**src/rtl/multi_byte_add_seq.sv**
```systemverilog
// Byte-serial multi-precision adder: streams NBYTES byte pairs through one
// 8-bit ripple adder, one byte per clock, with a start/done handshake.

module Full_Adder_by8 (
    input  logic [7:0] A,
    input  logic [7:0] B,
    input  logic       Cin,
    output logic [7:0] S,
    output logic       Cout
);
    logic [8:0] c;

    assign c[0] = Cin;

    for (genvar i = 0; i < 8; i++) begin : g_bit
        assign S[i]   = A[i] ^ B[i] ^ c[i];
        assign c[i+1] = (A[i] & B[i]) | (c[i] & (A[i] ^ B[i]));
    end

    assign Cout = c[8];
endmodule

// state | meaning
// IDLE  | waiting for start; result registers hold
// ADD   | one byte of the operands summed per cycle, LSB first
// DONE  | one-cycle done pulse, then back to IDLE
module multi_byte_add_seq #(
    parameter int NBYTES = 4
) (
    input  logic                clk,
    input  logic                rst,
    input  logic                start,
    input  logic [8*NBYTES-1:0] op_a,
    input  logic [8*NBYTES-1:0] op_b,
    input  logic                cin,
    output logic                busy,
    output logic                done,
    output logic [8*NBYTES-1:0] sum,
    output logic                cout,
    output logic                ovf
);
    localparam int W  = 8 * NBYTES;
    localparam int IW = (NBYTES > 1) ? $clog2(NBYTES) : 1;
    localparam logic [IW-1:0] LAST = IW'(NBYTES - 1);

    typedef enum logic [1:0] {IDLE, ADD, DONE} state_t;

    state_t        state;
    state_t        next_state;
    logic [W-1:0]  a_reg;
    logic [W-1:0]  b_reg;
    logic          carry;
    logic [IW-1:0] idx;
    logic [7:0]    add_a;
    logic [7:0]    add_b;
    logic [7:0]    add_s;
    logic          add_c;

    assign add_a = a_reg[8*idx +: 8];
    assign add_b = b_reg[8*idx +: 8];

    Full_Adder_by8 u_add (
        .A    (add_a),
        .B    (add_b),
        .Cin  (carry),
        .S    (add_s),
        .Cout (add_c)
    );

    always_ff @(posedge clk) begin
        if (rst) state <= IDLE;
        else     state <= next_state;
    end

    always_comb begin
        next_state = state;
        case (state)
            IDLE:    if (start) next_state = ADD;
            ADD:     if (idx == LAST) next_state = DONE;
            DONE:    next_state = IDLE;
            default: next_state = IDLE;
        endcase
    end

    always_comb begin
        busy = (state == ADD);
        done = (state == DONE);
    end

    always_ff @(posedge clk) begin
        if (rst) begin
            a_reg <= '0;
            b_reg <= '0;
            carry <= 1'b0;
            idx   <= '0;
            sum   <= '0;
            cout  <= 1'b0;
            ovf   <= 1'b0;
        end else begin
            case (state)
                IDLE: begin
                    if (start) begin
                        a_reg <= op_a;
                        b_reg <= op_b;
                        carry <= cin;
                        idx   <= '0;
                    end
                end
                ADD: begin
                    sum[8*idx +: 8] <= add_s;
                    carry           <= add_c;
                    if (idx == LAST) begin
                        // top byte: carry leaves via cout only, never wraps to byte 0
                        idx  <= '0;
                        cout <= add_c;
                        ovf  <= (a_reg[W-1] == b_reg[W-1]) && (add_s[7] != a_reg[W-1]);
                    end else begin
                        idx <= idx + 1'b1;
                    end
                end
                default: ;
            endcase
        end
    end
endmodule
```
**config.mk**
```make
export PLATFORM = ihp-sg13g2
export DESIGN_NAME = multi_byte_add_seq
export DESIGN_NICKNAME = d
export VERILOG_FILES = /design/src/rtl/multi_byte_add_seq.sv
export SDC_FILE = /design/constraint.sdc
export NUM_CORES = 1
export LEC_CHECK = 0
export BUFFER_PORTS_ARGS = -buffer_cell sg13g2_buf_2
export CORE_MARGIN = 20
export CORE_UTILIZATION = 50
export DETAILED_ROUTE_END_ITERATION = 16
export PLACE_DENSITY = 0.73
export SYNTH_ARGS = -nofsm -noshare
export SYNTH_HDL_FRONTEND = slang
export SYNTH_HIERARCHICAL = 1
export SYNTH_SLANG_ARGS = --single-unit
```
**constraint.sdc**
```tcl
create_clock -name clk -period 2.45 [get_ports clk]
set_input_delay 0.3675 -clock clk [delete_from_list [all_inputs] [get_ports clk]]
set_output_delay 0.3675 -clock clk [all_outputs]
set_load 0.05 [all_outputs]
```
**ihp-sg13g2_excerpts/config.mk**
```make
# Excerpt of ihp-sg13g2/config.mk
# The design's config.mk overrides what is set with ?=.
export DONT_USE_CELLS += \
sg13g2_lgcp_1 \
sg13g2_sighold \
sg13g2_slgcp_1 \
sg13g2_dfrbp_2
export IO_PLACER_V ?= Metal2
export IO_PLACER_H ?= Metal3
export CORE_MARGIN ?= 17.5
export PLACE_DENSITY ?= 0.65
export MIN_ROUTING_LAYER    ?= Metal2
export MAX_ROUTING_LAYER    ?= Metal5
```
**ihp-sg13g2_excerpts/tech.lef**
```lef
# Excerpt of ihp-sg13g2/lef/sg13g2_tech.lef
LAYER Metal2
  TYPE ROUTING ;
  DIRECTION VERTICAL ;
  PITCH 0.48 ;
  WIDTH 0.20 ;
END Metal2
LAYER Metal3
  TYPE ROUTING ;
  DIRECTION HORIZONTAL ;
  PITCH 0.42 ;
  WIDTH 0.20 ;
END Metal3
LAYER Metal4
  TYPE ROUTING ;
  DIRECTION VERTICAL ;
  PITCH 0.48 ;
  WIDTH 0.20 ;
END Metal4
LAYER Metal5
  TYPE ROUTING ;
  DIRECTION HORIZONTAL ;
  PITCH 0.42 ;
  WIDTH 0.20 ;
END Metal5
# Excerpt of ihp-sg13g2/lef/sg13g2_stdcell.lef
SITE CoreSite
  CLASS CORE ;
  SIZE 0.48 BY 3.78 ;
END CoreSite
```
**ihp-sg13g2_excerpts/setRC.tcl**
```tcl
# Excerpt of ihp-sg13g2/setRC.tcl
# kohm/um and pF/um, for estimates until the routed wires are extracted.
set_layer_rc -layer Metal2 -resistance 2.53519E-03 -capacitance 1.69121E-04
set_layer_rc -layer Metal3 -resistance 1.54329E-03 -capacitance 1.82832E-04
set_layer_rc -layer Metal4 -resistance 6.31424E-04 -capacitance 1.66454E-04
set_layer_rc -layer Metal5 -resistance 6.84051E-04 -capacitance 8.57431E-05
set_wire_rc -signal -resistance 2.07259E-03 -capacitance 1.73072E-04
set_wire_rc -clock -resistance 2.48603E-03 -capacitance 1.44812E-04
```
**ihp-sg13g2_excerpts/cells.lib**
```liberty
/* Parts of the Liberty data used for synthesis and timing (excerpt, values as in the source). It
   holds, for a selection of cell families, the type with the most instances after synthesis of run
   1. It also covers part of the worst setup path after synthesis of run 1. Delay tables are given
   for some arcs of that path, cut to the rows and columns near its slews and loads. Where several
   tables fit an arc's edges, the slowest sets its delay; tables that set no delay on this path are
   left out. The other tables are samples, cut to their first index points. Other cells, attributes
   and tables are omitted. */
/* ihp-sg13g2/lib/sg13g2_stdcell_typ_1p20V_25C.lib */
library (sg13g2_stdcell_typ_1p20V_25C) {
  delay_model : table_lookup;
  capacitive_load_unit (1,pf);
  leakage_power_unit : "1pW";
  time_unit : "1ns";
  voltage_unit : "1V";
  nom_temperature : 25;
  nom_voltage : 1.2;
  operating_conditions (sg13g2_stdcell_typ_1p20V_25C) {
    process : 1;
    temperature : 25;
    voltage : 1.2;
  }
  lu_table_template (TIMING_DELAY_7x7ds1) {
    variable_1 : input_net_transition;
    variable_2 : total_output_net_capacitance;
  }
  power_lut_template (passive_POWER_7x1ds1) {
    variable_1 : input_transition_time;
  }
  cell (sg13g2_a21oi_1) {
    area : 9.072;
    cell_leakage_power : 114.477;
    pin (Y) {
      direction : "output";
      function : "!((A1*A2)+B1)";
    }
    pin (A1) {
      direction : "input";
      capacitance : 0.00301392;
    }
    pin (A2) {
      direction : "input";
      capacitance : 0.00304949;
    }
    pin (B1) {
      direction : "input";
      capacitance : 0.00287829;
    }
  }
  cell (sg13g2_a22oi_1) {
    area : 10.8486;
    pin (Y) {
      direction : "output";
      function : "!((A1*A2)+(B1*B2))";
      timing () {
        related_pin : "A1";
        timing_sense : negative_unate;
        timing_type : combinational;
        when : "(A2 * B1)";
        cell_fall (TIMING_DELAY_7x7ds1) {
          index_1 ("0.0186, 0.0966, 0.174");
          index_2 ("0.001, 0.0234, 0.039");
          values ( \
            "0.0444888, 0.13967, 0.203851", \
            "0.0760862, 0.181709, 0.246306", \
            "0.0964667, 0.219119, 0.286968" \
          );
        }
      }
    }
    pin (A1) {
      direction : "input";
      capacitance : 0.00310361;
    }
    pin (A2) {
      direction : "input";
      capacitance : 0.00309569;
    }
    pin (B1) {
      direction : "input";
      capacitance : 0.00303787;
    }
    pin (B2) {
      direction : "input";
      capacitance : 0.00301539;
    }
  }
  cell (sg13g2_dfrbpq_1) {
    area : 48.9888;
    cell_leakage_power : 510.516;
    pin (Q) {
      direction : "output";
      function : "IQ";
    }
    pin (CLK) {
      direction : "input";
      capacitance : 0.00276968;
      internal_power () {
        rise_power (passive_POWER_7x1ds1) {
          index_1 ("0.0186, 0.0966, 0.174");
          values ( \
            "0.0110468, 0.0106605, 0.0106869" \
          );
        }
      }
    }
    pin (D) {
      direction : "input";
      capacitance : 0.00141962;
    }
    pin (RESET_B) {
      direction : "input";
      capacitance : 0.00508666;
    }
    ff (IQ,IQN) {
      clear : "RESET_B'";
      clocked_on : "CLK";
      next_state : "D";
    }
  }
  cell (sg13g2_mux4_1) {
    area : 38.1024;
    pin (X) {
      direction : "output";
      function : "(A0*(!S0*!S1))+(A1*(S0*!S1))+(A2*(!S0*S1))+(A3*(S0*S1))";
      timing () {
        related_pin : "S0";
        timing_sense : negative_unate;
        timing_type : combinational;
        when : "(A2 * !A3 * S1)";
        cell_fall (TIMING_DELAY_7x7ds1) {
          index_1 ("0.0186, 0.0966");
          index_2 ("0.001, 0.0234");
          values ( \
            "0.194835, 0.275779", \
            "0.234428, 0.315231" \
          );
        }
      }
    }
    pin (A0) {
      direction : "input";
      capacitance : 0.0027824;
    }
    pin (A1) {
      direction : "input";
      capacitance : 0.00275974;
    }
    pin (A2) {
      direction : "input";
      capacitance : 0.00278105;
    }
    pin (A3) {
      direction : "input";
      capacitance : 0.00284281;
    }
    pin (S0) {
      direction : "input";
      capacitance : 0.00824878;
    }
    pin (S1) {
      direction : "input";
      capacitance : 0.00501805;
    }
  }
  cell (sg13g2_nand3_1) {
    area : 9.072;
    cell_leakage_power : 87.1848;
    pin (Y) {
      direction : "output";
      function : "!(A*B*C)";
    }
    pin (A) {
      direction : "input";
      capacitance : 0.00287977;
    }
    pin (B) {
      direction : "input";
      capacitance : 0.00300949;
    }
    pin (C) {
      direction : "input";
      capacitance : 0.00297917;
    }
  }
  cell (sg13g2_nand3b_1) {
    area : 12.7008;
    pin (Y) {
      direction : "output";
      function : "!(!A_N*B*C)";
      timing () {
        related_pin : "A_N";
        timing_sense : positive_unate;
        timing_type : combinational;
        cell_fall (TIMING_DELAY_7x7ds1) {
          index_1 ("0.0186, 0.0966, 0.174, 0.3294");
          index_2 ("0.001, 0.0234");
          values ( \
            "0.0761481, 0.214057", \
            "0.107709, 0.245637", \
            "0.127132, 0.265134", \
            "0.155041, 0.292877" \
          );
        }
      }
    }
    pin (A_N) {
      direction : "input";
      capacitance : 0.00222256;
    }
    pin (B) {
      direction : "input";
      capacitance : 0.00297309;
    }
    pin (C) {
      direction : "input";
      capacitance : 0.00298984;
    }
  }
  cell (sg13g2_o21ai_1) {
    area : 9.072;
    cell_leakage_power : 126.64;
    pin (Y) {
      direction : "output";
      function : "!((A1+A2)*B1)";
      timing () {
        related_pin : "A1";
        timing_sense : negative_unate;
        timing_type : combinational;
        cell_rise (TIMING_DELAY_7x7ds1) {
          index_1 ("0.0186, 0.0966, 0.174, 0.3294");
          index_2 ("0.001, 0.0234");
          values ( \
            "0.0668415, 0.223627", \
            "0.0953483, 0.256032", \
            "0.113884, 0.283765", \
            "0.14018, 0.334521" \
          );
        }
      }
    }
    pin (A1) {
      direction : "input";
      capacitance : 0.00337155;
    }
    pin (A2) {
      direction : "input";
      capacitance : 0.0033406;
    }
    pin (B1) {
      direction : "input";
      capacitance : 0.00320963;
    }
  }
  cell (sg13g2_or3_1) {
    area : 12.7008;
    pin (X) {
      direction : "output";
      function : "(A+B+C)";
      timing () {
        related_pin : "B";
        timing_sense : positive_unate;
        timing_type : combinational;
        cell_rise (TIMING_DELAY_7x7ds1) {
          index_1 ("0.0186, 0.0966");
          index_2 ("0.001, 0.0234, 0.039");
          values ( \
            "0.0619402, 0.128653, 0.172164", \
            "0.100845, 0.168181, 0.211721" \
          );
        }
      }
    }
    pin (A) {
      direction : "input";
      capacitance : 0.00259423;
    }
    pin (B) {
      direction : "input";
      capacitance : 0.00252763;
    }
    pin (C) {
      direction : "input";
      capacitance : 0.00240308;
    }
  }
}
```
== Yosys cells after proc, flatten, opt, wreduce, memory -nomap -nowiden ==
Cells that the tools add are included.
Storage, ports and cells
  flip-flop bits (word level): 103
  bits in writable memories: 0
  memories kept: 0
  latch bits: 0
  ROM bits: 0
Operators by class
  shift-type cells: 4
  bitwise gates (word level): 40
  $lt $le $gt $ge: 0
  add/sub/neg operators: 2
  multiplexer cells: 9
  multiply operators: 0
  reduce and logical (&&, ||, !) cells: 7
  divide/modulo/power cells: 0
  eq/ne operators: 7
Operator list (number)
  $shiftx 32x6->8: 2
  $neg 5->34: 1
  $shift 8x34->32 const A: 1
  $shiftx 8x34->32: 1
  $bwmux 32: 1
  $and 1x1->1: 16
  $xor 1x1->1: 16
  $mux 2: 4
  $or 1x1->1: 8
  $pmux 2 s2: 2
  $reduce_and 2->1: 4
  $eq 2x2->1 const B: 2
  $add 2x1->2 const B: 1
  $eq 2x1->1 const B: 1
  $logic_not 2->1: 1
  $ne 2x1->1 const B: 1
  $ne 2x2->1 const B: 1
  $pmux 1 s2: 1
  $reduce_bool 2->1: 1
  $eq 1x1->1: 1
  $logic_and 1x1->1: 1
  $mux 1: 1
  $ne 1x1->1: 1

== Longest topological paths before layout ==
Gate-level depths: netlist of run 1.
  depth after elaboration: 19
  depth in mapped cells: 13

== Cells and area by module ==
Netlist of run 1, hierarchy kept.
Modules (own cells, without submodules)
  multi_byte_add_seq: cells an instance 497, instances 1, area an instance 9463.8 µm²
  Full_Adder_by8: cells an instance 70, instances 1, area an instance 736.6 µm²

== Worst setup path before layout of run 1 ==
Ideal clock, no wire load.
  kind: flip-flop to flip-flop
  from: reg idx[0]
  to: reg ovf
  data required time: 2.312 ns
  cell stages (with the launch flop): 13
  setup time: 0.138 ns
  path slack: 0.581 ns
  period minus slack after synthesis: 1.869 ns
  arrival: 1.731 ns
  cells stage by stage: dfrbpq_1 buf_4 buf_8 buf_4 mux4_1 nor2_1 or3_1 a22oi_1 o21ai_1 xnor2_1 nand3b_1 and3_1 a221oi_1
Between the ends
  longest elaborated chain between the ends: 19
  elaborated cells between the ends (all ways): 36
  those cells by class: 2 x eq/ne; 2 x shift; 30 x bitwise; 2 x reduce/logical
RTL lines
  from (decl): line 53  | logic [IW-1:0] idx;
  from (signal assigned): line 118  | idx <= idx + 1'b1;
  $shiftx 32x6->8 *: line 60  | assign add_b = b_reg[8*idx +: 8];
  via add_b[0]: line 55  | logic [7:0] add_b;
  $xor 1x1->1: line 17  | assign c[i+1] = (A[i] & B[i]) | (c[i] & (A[i] ^ B[i]));
  $and 1x1->1: line 17
  $or 1x1->1 *: line 17
  $and 1x1->1 *: line 17
  $or 1x1->1 *: line 17
  $and 1x1->1 *: line 17
  [5 not listed]
  $and 1x1->1 *: line 17
  $or 1x1->1 *: line 17
  $and 1x1->1 *: line 17
  $or 1x1->1 *: line 17
  $xor 1x1->1 *: line 16  | assign S[i] = A[i] ^ B[i] ^ c[i];
  via add_s[7]: line 56  | logic [7:0] add_s;
  $ne 1x1->1 *: line 116  | ovf <= (a_reg[W-1] == b_reg[W-1]) && (add_s[7] != a_reg[W-1]);
  $logic_and 1x1->1 *: line 116
  to (signal assigned): line 116
  to (decl): line 40  | output logic ovf
The timed path passes the listed nets; every way through them passes the cells marked *.
A chain may end at the register's enable or synchronous reset.

== Worst setup path after layout of run 1 ==
  from: reg idx[1]
  to: reg ovf
Between the ends
  elaborated cells between the ends (all ways): 36
  those cells by class: 2 x eq/ne; 2 x shift; 30 x bitwise; 2 x reduce/logical
RTL lines
  $shiftx 32x6->8 *: line 59  | assign add_a = a_reg[8*idx +: 8];
  via add_a[3]: line 54  | logic [7:0] add_a;
  $xor 1x1->1: line 17
  $and 1x1->1: line 17
  $or 1x1->1 *: line 17
  $and 1x1->1 *: line 17
  $or 1x1->1 *: line 17
  $and 1x1->1 *: line 17
  $or 1x1->1 *: line 17
  $and 1x1->1 *: line 17
  $or 1x1->1 *: line 17
  $xor 1x1->1 *: line 16
  via add_s[7]: line 56
  $ne 1x1->1 *: line 116
  $logic_and 1x1->1 *: line 116
Marks and branches as above.

== Cells and area after synthesis of run 1, for the excerpt's cell types ==
Instances and area
  dfrbpq_1: number 103, area 5045.8 µm²
  o21ai_1: number 93, area 843.7 µm²
  a21oi_1: number 85, area 771.1 µm²
  nand3_1: number 83, area 753.0 µm²
  mux4_1: number 16, area 609.6 µm²
  a22oi_1: number 4, area 43.4 µm²
  nand3b_1: number 1, area 12.7 µm²
  or3_1: number 1, area 12.7 µm²
  types not in the excerpt (25): number 181, area 2108.3 µm²
  total: number 567, area 10200.4 µm²

== Cell delays on the worst setup path before layout of run 1 ==
Ideal clock, no wire load.
Start of the path
  kind: flip-flop to flip-flop
  launch clock arrival: 0.0000 ns
Arcs
  dfrbpq_1: timing arc CLK to Q, edge in and out rise to rise, input slew 0.0000 ns, fanout 1, output load 0.0039 pF, arc delay 0.1557 ns
  buf_4: timing arc A to X, edge in and out rise to rise, input slew 0.0281 ns, fanout 5, output load 0.0225 pF, arc delay 0.0936 ns
  buf_8: timing arc A to X, edge in and out rise to rise, input slew 0.0399 ns, fanout 10, output load 0.0816 pF, arc delay 0.0978 ns
  buf_4: timing arc A to X, edge in and out rise to rise, input slew 0.0540 ns, fanout 10, output load 0.0585 pF, arc delay 0.1371 ns
  mux4_1: timing arc S0 to X, edge in and out rise to fall, input slew 0.0744 ns, fanout 3, output load 0.0145 pF, arc delay 0.2720 ns
  nor2_1: timing arc A to Y, edge in and out fall to rise, input slew 0.0737 ns, fanout 3, output load 0.0086 pF, arc delay 0.1047 ns
  or3_1: timing arc B to X, edge in and out rise to rise, input slew 0.0943 ns, fanout 4, output load 0.0128 pF, arc delay 0.1351 ns
  a22oi_1: timing arc A1 to Y, edge in and out rise to fall, input slew 0.0636 ns, fanout 6, output load 0.0208 pF, arc delay 0.1523 ns
  o21ai_1: timing arc A1 to Y, edge in and out fall to rise, input slew 0.1452 ns, fanout 1, output load 0.0051 pF, arc delay 0.1375 ns
  xnor2_1: timing arc B to Y, edge in and out rise to fall, input slew 0.0974 ns, fanout 5, output load 0.0130 pF, arc delay 0.1244 ns
  nand3b_1: timing arc A_N to Y, edge in and out fall to fall, input slew 0.0975 ns, fanout 1, output load 0.0025 pF, arc delay 0.1170 ns
  and3_1: timing arc C to X, edge in and out fall to fall, input slew 0.0526 ns, fanout 1, output load 0.0030 pF, arc delay 0.0910 ns
  a221oi_1: timing arc B2 to Y, edge in and out fall to rise, input slew 0.0231 ns, fanout 1, output load 0.0014 pF, arc delay 0.1126 ns
At the end point
  arrival: 1.7308 ns
  data required time: 2.3121 ns
  path slack: 0.5814 ns

==> results of run 1 <==
cell type report:
cell class	count	area [µm²]	share of cell area [%]
Sequential cell	103	5050	40.5
Multi-Input combinational cell	396	4330	34.8
Timing Repair Buffer	177	1480	11.9
Inverter	7	49.0	0.393
Tie cell	103	748	6.00
Clock buffer	17	749	6.02
Clock inverter	9	49.0	0.393
logic make-up (layout without fill, tap and decap cells):
logic type | count (synthesis) | count (layout)
compound gates | 187 | 187
xor+xnor | 15 | 15
buf+inv | 67 | 210
flops | 103 | 103
mux | 32 | 32
other cells | 1 | 103
simple gates | 162 | 162
routing by layer:
metal	global-route usage [%]	up-vias	share of wire [%]
Metal2	21.9	2156	51
Metal1	-	2516	-
Metal3	13.6	117	45
Metal4	0	0	4.2
Metal5	0	-	0
path summary, 6_finish.rpt:
kind | slack, ns | end | cells past startpoint | start
setup / recovery | 0.21 | ovf | 10 | idx[1]
hold / removal | 0.25 | b_reg[14] | 3 | op_b[14]
setup reg to reg | 0.21 | ovf | 10 | idx[1]
hold reg to reg | 0.30 | sum[25] | 2 | sum[25]
stage by stage:
| stage | cells | utilization, % | hold WS [ns] | instance area [µm²] | setup WS (ns) |
|---|---|---|---|---|---|
| after floorplan | 669 | - | 0.283 | 10900 | 0.581 |
| after global placement | 786 | 58.4 | 0.294 | 11700 | 0.392 |
| after detailed placement | 786 | 58.4 | 0.300 | 11700 | 0.250 |
| after CTS | 812 | 62.5 | 0.234 | 12500 | 0.248 |
| after global routing | 812 | 62.5 | 0.236 | 12500 | 0.0938 |
| final | 812 | 62.5 | 0.250 | 12500 | 0.211 |
power groups by stage:
| stage | Clock (W) | Combinational (W) | Sequential (W) |
|---|---|---|---|
| final | 0.00149 | 0.000383 | 0.00240 |
| after detailed placement | 0 | 0.000377 | 0.00243 |
| after floorplan | 0 | 0.000287 | 0.00242 |
| after global placement | 0 | 0.000367 | 0.00242 |
| after CTS | 0.00151 | 0.000379 | 0.00240 |
| after global routing | 0.00157 | 0.000421 | 0.00241 |
critical path: stages, from the launching register on:
cell and delay (ns):
dfrbpq_1 0.38, buf_2 0.23, mux4_1 0.21, nor2_1 0.09, or4_1 0.22, a22oi_1 0.25, o21ai_1 0.15, xnor2_1 0.20
nand3b_1 0.14, and3_1 0.10, a221oi_1 0.14
cells in the final DEF, fill, tap and decap left out, types with 3 or more instances in the layout:
| master | n |
|---|---|
| nand3_1 | 83 |
| nand2_1 | 10 |
| a221oi_1 | 3 |
| and2_1 | 3 |
| buf_1 | 71 |
| inv_1 | 14 |
| buf_16 | 16 |
| xnor2_1 | 13 |
| dfrbpq_1 | 103 |
| o21ai_1 | 93 |
| nor2b_1 | 27 |
| a21oi_1 | 85 |
| a22oi_1 | 4 |
| mux4_1 | 16 |
| tiehi | 103 |
| and3_1 | 3 |
| buf_2 | 105 |
| mux2_1 | 16 |
| nor2_1 | 14 |
| nor3_1 | 8 |
| nand2b_1 | 4 |
==> results.yml, run 1 <==
status:
  outcome: "complete, but fails checks"
  violations: "fanout limit"
routing:
  routedWlPerCell_um: 25.9
  dr_total_vias: 4789
  via_per_inst: 5.90
  metal4WireLength_um: 879
  firstDrtPassIters: 4
  metal2_length_mm: 10.7
  metal3WireLength_mm: 9.47
  drc: 0
  antenna_left: 0
  first_iter_violations: 248
  wirelength_mm: 21.0
pwr:
  p_switching_w: 0.000752
  p_sw_share_pct: 17.6
  p_leak_nw: 541
  p_int_w: 0.00352
  pwr-share-comb_pct: 9.0
  power_w: 0.00427
  pwr-share-seq_pct: 56.3
  p_clk_share_pct: 34.8
  peakVddDrop_mv: 3.52
  power_density_nw_per_um2: 343
timing:
  drv_slew: 0
  final.min_clock_period_ns: 2.24
  rsz0062_at_grt: "no"
  drv_fanout: 1
  hold_viol: 0
  clock_skew_ns: 0.00414
  setup_viol: 0
  min_period_over_period_pct: 91.4
  slew_headroom_pct: 80.3
  tns_ns: 0
  clock.fmax_mhz: 447
  worst_slew_pin_slew_ns: 0.494
critical_path:
  start_kind: "register"
  crit_type: "reg2reg"
  arrival_ns: 2.39
  critPathCaptureType: "register"
  worstPathMaxFanout: 8
  required_ns: 2.60
synth:
  synth_comb_area_leader: "compound AO/OA/AOI/OAI gates"
  yosys.area_share.simple_pct: 14.5
  yosysMostFrequentCell: "dfrbpq_1"
  synth_area_per_cell_um2: 18.0
  yosysWarnings: 4
  ys_seq_area_share_pct: 49.5
  synth_common_cells: "dfrbpq_1 (103), o21ai_1 (93), a21oi_1 (85)"
  synthDistinctLibCells: 33
  ys_ff_latch: 103
  yosys-mux-area-fraction_pct: 8.82
  synth_ff_type: "dfrbpq_1"
  synthTopCellsByArea: "dfrbpq_1 (49%), o21ai_1 (8.3%), a21oi_1 (7.6%)"
  synth_xor_area_share_pct: 2.13
  syn_inst: 567
  synth_top_cell_area_share_pct: 49.5
  synth_compound_area_share_pct: 17.0
  syn_area_um2: 10200
  yosysTopAreaCell: "dfrbpq_1"
worst_hold_path:
  holdCritPathClass: "in2reg"
place:
  place.gp.congestion: 0.544
  port_buffers: 103
  hpwl_mm: 17.0
clock_tree:
  tritoncts: "built"
  numCtsBuffers: 17
  post-cts-setup-buffer-count: 0
  insertion_delay_ns: 0.29
  h-tree-depth: 4
  clk_pin_slew_worst_paths_ns: 0.03
  postCtsHoldBufs: 0
  clock_path_buffers: 2
  cts_num_sinks: 103
  cts_resized: 0
  cts_root_buffer: "buf_8"
floorplan:
  die_w_um: 183
  initial_utilization_pct: 51.2
  std_cell_rows: 37
  taps: 0
  dieHeight_um: 183
  die_area_um2: 33400
  coreArea_um2: 19900
  io_pins: 104
grt:
  grt_antenna_before_repair: 0
  grt_use_total_pct: 8.61
  grt_pass1_wl_mm: 33.0
  overflow: 0
  grt_pass1_vias: 4971
  grt_max_degree: 17
finish:
  layout.nets: 873
  drive_gt1_share_pct: 16.3
  diodes: 0
  area_delta_synth_final_pct: 22.1
  fillCellCount: 1010
flow_run:
  maxCapViolations: 0
Power figures use the tool's default switching activity.
==> run 2: changes to the inputs <==
--- a/config.mk
+++ b/config.mk
@@ -10,6 +10,7 @@
 export CORE_UTILIZATION = 50
 export DETAILED_ROUTE_END_ITERATION = 16
 export PLACE_DENSITY = 0.73
+export RECOVER_POWER = 100
 export SYNTH_ARGS = -nofsm -noshare
 export SYNTH_HDL_FRONTEND = slang
 export SYNTH_HIERARCHICAL = 1
==> constraint.sdc (replaced) <==
create_clock -name clk -period 2.45 [get_ports clk]
set_input_delay 0.3675 -clock clk [delete_from_list [all_inputs] [get_ports clk]]
set_output_delay 0.3675 -clock clk [all_outputs]
set_load 0.02 [all_outputs]
==> results.yml, run 2 (synthesized netlist as in run 1, its figures left out) <==
routing:
  first_iter_violations: 278
  firstDrtPassIters: 5
  antenna_left: 0
  drc: 0
  wirelength_mm: 21.4
  via_per_inst: 5.93
  dr_total_vias: 4818
  routedWlPerCell_um: 26.3
timing:
  min_period_over_period_pct: 90.5
  drv_fanout: 1
  slew_headroom_pct: 79.4
  setup_viol: 0
  clock.fmax_mhz: 451
  clock_skew_ns: 0.00654
  final.min_clock_period_ns: 2.22
  drv_slew: 0
  worst_slew_pin_slew_ns: 0.516
  hold_viol: 0
  rsz0062_at_grt: "no"
  tns_ns: 0
grt:
  grt_use_total_pct: 8.74
  grt_antenna_before_repair: 0
  grt_max_degree: 17
  grt_pass1_vias: 4895
  overflow: 0
  grt_pass1_wl_mm: 33.4
floorplan:
  coreArea_um2: 19900
  std_cell_rows: 37
  dieHeight_um: 183
  io_pins: 104
  initial_utilization_pct: 51.2
  die_w_um: 183
  die_area_um2: 33400
  taps: 0
status:
  violations: "fanout limit"
  outcome: "complete, but fails checks"
critical_path:
  path_cells: "buf_2 -> mux4_1 -> nor2_1 -> or4_1 -> a22oi_1 -> o21ai_1 -> xnor2_1 -> nand3b_1 -> and3_1 -> a221oi_1"
  arrival_ns: 2.37
  cp_slowest_cell: "dfrbpq_1"
  crit_type: "reg2reg"
  required_ns: 2.61
  max_stage_delay_ns: 0.39
  worstPathMaxFanout: 8
  start_kind: "register"
  critPathCaptureType: "register"
clock_tree:
  h-tree-depth: 4
  clk_pin_slew_worst_paths_ns: 0.03
  cts_num_sinks: 103
  postCtsHoldBufs: 0
  cts_resized: 0
  cts_root_buffer: "buf_8"
  tritoncts: "built"
  post-cts-setup-buffer-count: 0
  insertion_delay_ns: 0.30
  clock_path_buffers: 2
  numCtsBuffers: 17
finish:
  drive_gt1_share_pct: 11.2
  final_common_cell: "buf_1"
  fin_cells: 812
  final_cell_mix: "buf_1 (107), dfrbpq_1 (103), tiehi (103), o21ai_1 (93), a21oi_1 (85)"
  layout.nets: 873
  fillCellCount: 1055
  diodes: 0
  area_delta_synth_final_pct: 21.2
place:
  dp_cells: 786
  place.gp.congestion: 0.543
  port_buffers: 103
  hpwl_mm: 17.2
worst_hold_path:
  holdCritPathClass: "in2reg"
pwr:
  power_w: 0.00426
  power_density_nw_per_um2: 345
  peakVddDrop_mv: 4.18
  p_leak_nw: 534
flow_run:
  maxCapViolations: 0
run 2: critical path, delay by kind of cell, from the launching register on:
family                    cells  cell delay, ns
DFF                           1            0.39
AOI/OAI and AO/OA             3            0.50
muxes                         1            0.21
xor gates and xnor gates      1            0.19
buffers and inverters         1            0.24
and+or+nand+nor               4            0.54
run 2: per-layer routing:
layer	vias to the layer above	share of wire, %	global-route usage [%]	wire length (µm)
Metal1	2514	-	-	-
Metal2	2163	52	22.5	11100
Metal3	139	44	13.5	9450
Metal4	2	3.7	0.0270	793
Metal5	-	0.019	0	4
run 2: area by class of cell:
cell class | instances | area [µm²] | share of cell area, %
Sequential cell | 103 | 5050 | 40.8
Multi-Input combinational cell | 396 | 4310 | 34.9
Timing Repair Buffer | 177 | 1420 | 11.5
Clock buffer | 17 | 749 | 6.06
Tie cell | 103 | 748 | 6.05
Clock inverter | 9 | 49.0 | 0.396
Inverter | 7 | 43.5 | 0.352
run 2: worst paths after layout:
kind / to / slack, ns / depth (start not counted) / from
worst min register to register: sum[8] / 0.30 / 2 / sum[8]
worst max register to register: ovf / 0.23 / 10 / idx[1]
worst max-delay path: ovf / 0.23 / 10 / idx[1]
worst min-delay path: b_reg[12] / 0.25 / 3 / op_b[12]
run 2: per-stage QoR:
step / hold slack, ns / util, % / area, µm² / worst slack [ns]
floorplan: 0.283 / - / 10900 / 0.581
global placement: 0.295 / 58.5 / 11700 / 0.396
detailed placement: 0.301 / 58.5 / 11700 / 0.282
CTS: 0.233 / 62.5 / 12500 / 0.274
finish: 0.246 / 62.0 / 12400 / 0.233
global route: 0.221 / 62.0 / 12400 / 0.0920
run 2: where the power goes:
part	internal, W	total, W	switching, W
clock network	0.000988	0.00149	0.000498
registers	0.00237	0.00241	0.0000374
logic	0.000160	0.000370	0.000209
total	0.00352	0.00426	0.000745
==> run 3: changes to the inputs <==
--- a/config.mk
+++ b/config.mk
@@ -9,9 +9,8 @@
 export CORE_MARGIN = 20
 export CORE_UTILIZATION = 50
 export DETAILED_ROUTE_END_ITERATION = 16
-export PLACE_DENSITY = 0.73
+export PLACE_DENSITY = 0.74
 export RECOVER_POWER = 100
 export SYNTH_ARGS = -nofsm -noshare
 export SYNTH_HDL_FRONTEND = slang
-export SYNTH_HIERARCHICAL = 1
 export SYNTH_SLANG_ARGS = --single-unit
==> results.yml, run 3 <==
grt:
  use_metal4_pct: 0
  use_metal3_pct: 12.5
  grt_pass1_vias: 4578
  top_usage_layer: "Metal2"
  grt_use_metal2_pct: 21.6
  grt_antenna_before_repair: 0
  grt_max_degree: 17
  grt_pass1_wl_mm: 29.3
  overflow: 0
  grt_use_total_pct: 8.24
clock_tree:
  clk_pin_slew_worst_paths_ns: 0.04
  clock_path_buffers: 2
  insertion_delay_ns: 0.34
  cts_num_sinks: 103
  h-tree-depth: 4
  cts_resized: 0
  cts_root_buffer: "buf_4"
  numCtsBuffers: 17
  postCtsHoldBufs: 0
  tritoncts: "built"
  post-cts-setup-buffer-count: 0
routing:
  routedWlPerCell_um: 23.2
  dr_total_vias: 4339
  drc: 0
  via_per_inst: 5.45
  firstDrtPassIters: 4
  wirelength_mm: 18.5
  antenna_left: 0
  first_iter_violations: 215
critical_path:
  arrival_ns: 2.37
  critPathCaptureType: "register"
  crit_type: "reg2reg"
  start_kind: "register"
  required_ns: 2.66
  worstPathMaxFanout: 7
flow_run:
  maxCapViolations: 0
finish:
  stdcell_area_um2: 11400
  final_common_cell: "nand2_1"
  fin_cells: 796
  diodes: 0
  area_delta_synth_final_pct: 21.5
  layout.nets: 857
  drive_gt1_share_pct: 11.1
  final_cell_mix: "nand2_1 (200), a21oi_1 (109), dfrbpq_1 (103), tiehi (103), buf_1 (80)"
timing:
  fin_ws_ns: 0.285
  drv_fanout: 1
  rsz0062_at_grt: "no"
  clock_skew_ns: 0.00776
  holdWs_ns: 0.196
  clock.fmax_mhz: 462
  tns_ns: 0
  min_period_over_period_pct: 88.4
  worst_slew_pin_slew_ns: 0.331
  setup_viol: 0
  hold_viol: 0
  slew_headroom_pct: 86.8
  final.min_clock_period_ns: 2.17
  drv_slew: 0
worst_hold_path:
  holdCritPathClass: "in2reg"
synth:
  yosysTopAreaCell: "dfrbpq_1"
  yosys.area_share.simple_pct: 19.4
  syn_area_um2: 9360
  yosysWarnings: 1
  synth_top_cell_area_share_pct: 53.9
  synth_ff_type: "dfrbpq_1"
  syn_inst: 558
  yosys-mux-area-fraction_pct: 6.71
  synthDistinctLibCells: 28
  synthTopCellsByArea: "dfrbpq_1 (54%), nand2_1 (16%), a21oi_1 (10%)"
  yosysMostFrequentCell: "nand2_1"
  synth_xor_area_share_pct: 2.33
  synth_compound_area_share_pct: 13.1
  synth_comb_area_leader: "simple AND/OR/NAND/NOR gates"
  synth_common_cells: "nand2_1 (200), a21oi_1 (108), dfrbpq_1 (103)"
  synth_area_per_cell_um2: 16.8
  ys_seq_area_share_pct: 53.9
  ys_ff_latch: 103
floorplan:
  std_cell_rows: 35
  die_w_um: 177
  die_area_um2: 31300
  io_pins: 104
  initial_utilization_pct: 51.9
  taps: 0
  dieHeight_um: 177
  coreArea_um2: 18000
place:
  dpl-instance-area_um2: 11000
  port_buffers: 103
  dp_cells: 770
  place.gp.congestion: 0.535
  place_ws_ns: 0.339
  hpwl_mm: 15.3
status:
  violations: "fanout limit"
  outcome: "complete, but fails checks"
pwr:
  power_density_nw_per_um2: 320
  peakVddDrop_mv: 3.17
  p_leak_nw: 457
run 3: metrics by stage:
stage	total power [W]	util [%]
floorplan	0.00264	-
global placement	0.00275	61.0
detailed placement	0.00276	61.0
CTS	0.00366	63.5
global route	0.00377	63.1
finish	0.00364	63.1
run 3: critical path: stages (launching register included):
cell      delay, ns
dfrbpq_1       0.25
buf_1          0.30
mux4_1         0.36
a21oi_1        0.09
nor3_1         0.07
a21o_2         0.15
nand2_2        0.06
a221oi_1       0.06
or4_1          0.22
a221oi_1       0.19
buf_1          0.15
nand2_1        0.07
a21oi_1        0.07
run 3: path summary, 6_finish.rpt:
check	from	endpoint	slack (ns)	depth (start not counted)
max	idx[0]	sum[31]	0.28	12
min	op_a[0]	a_reg[0]	0.20	3
max reg2reg	idx[0]	sum[31]	0.28	12
min reg2reg	sum[12]	sum[12]	0.30	2
run 3: cell families (layout without fill, tap and decap cells):
| group | Yosys count | in the layout |
|---|---|---|
| flip-flops | 103 | 103 |
| XOR/XNOR | 15 | 15 |
| AO/OA/AOI/OAI | 131 | 131 |
| other | 1 | 103 |
| buffers and inverters | 48 | 184 |
| AND/OR/NAND/NOR | 243 | 243 |
| multiplexers | 17 | 17 |
run 3: area by class of cell:
class	instances	area, µm²
tie cells	103	748
inverters	9	49.0
clock inverters	9	49.0
clock buffers	17	392
flip-flops and latches	103	5050
repair buffers	149	1210
multi-input cells	406	3880
fillers	972	6660
run 3: report_power, final:
group          internal, W  switching, W
Clock             0.000504      0.000407
Combinational     0.000138      0.000198
Sequential         0.00237     0.0000313
Total              0.00301      0.000636
run 3: per-layer routing:
layer / routed length, µm / share of wire [%] / vias to the layer above
Metal5: 0 / 0 / -
Metal3: 7940 / 43 / 68
Metal4: 409 / 2.2 / 0
Metal2: 10100 / 55 / 1945
Metal1: - / - / 2326
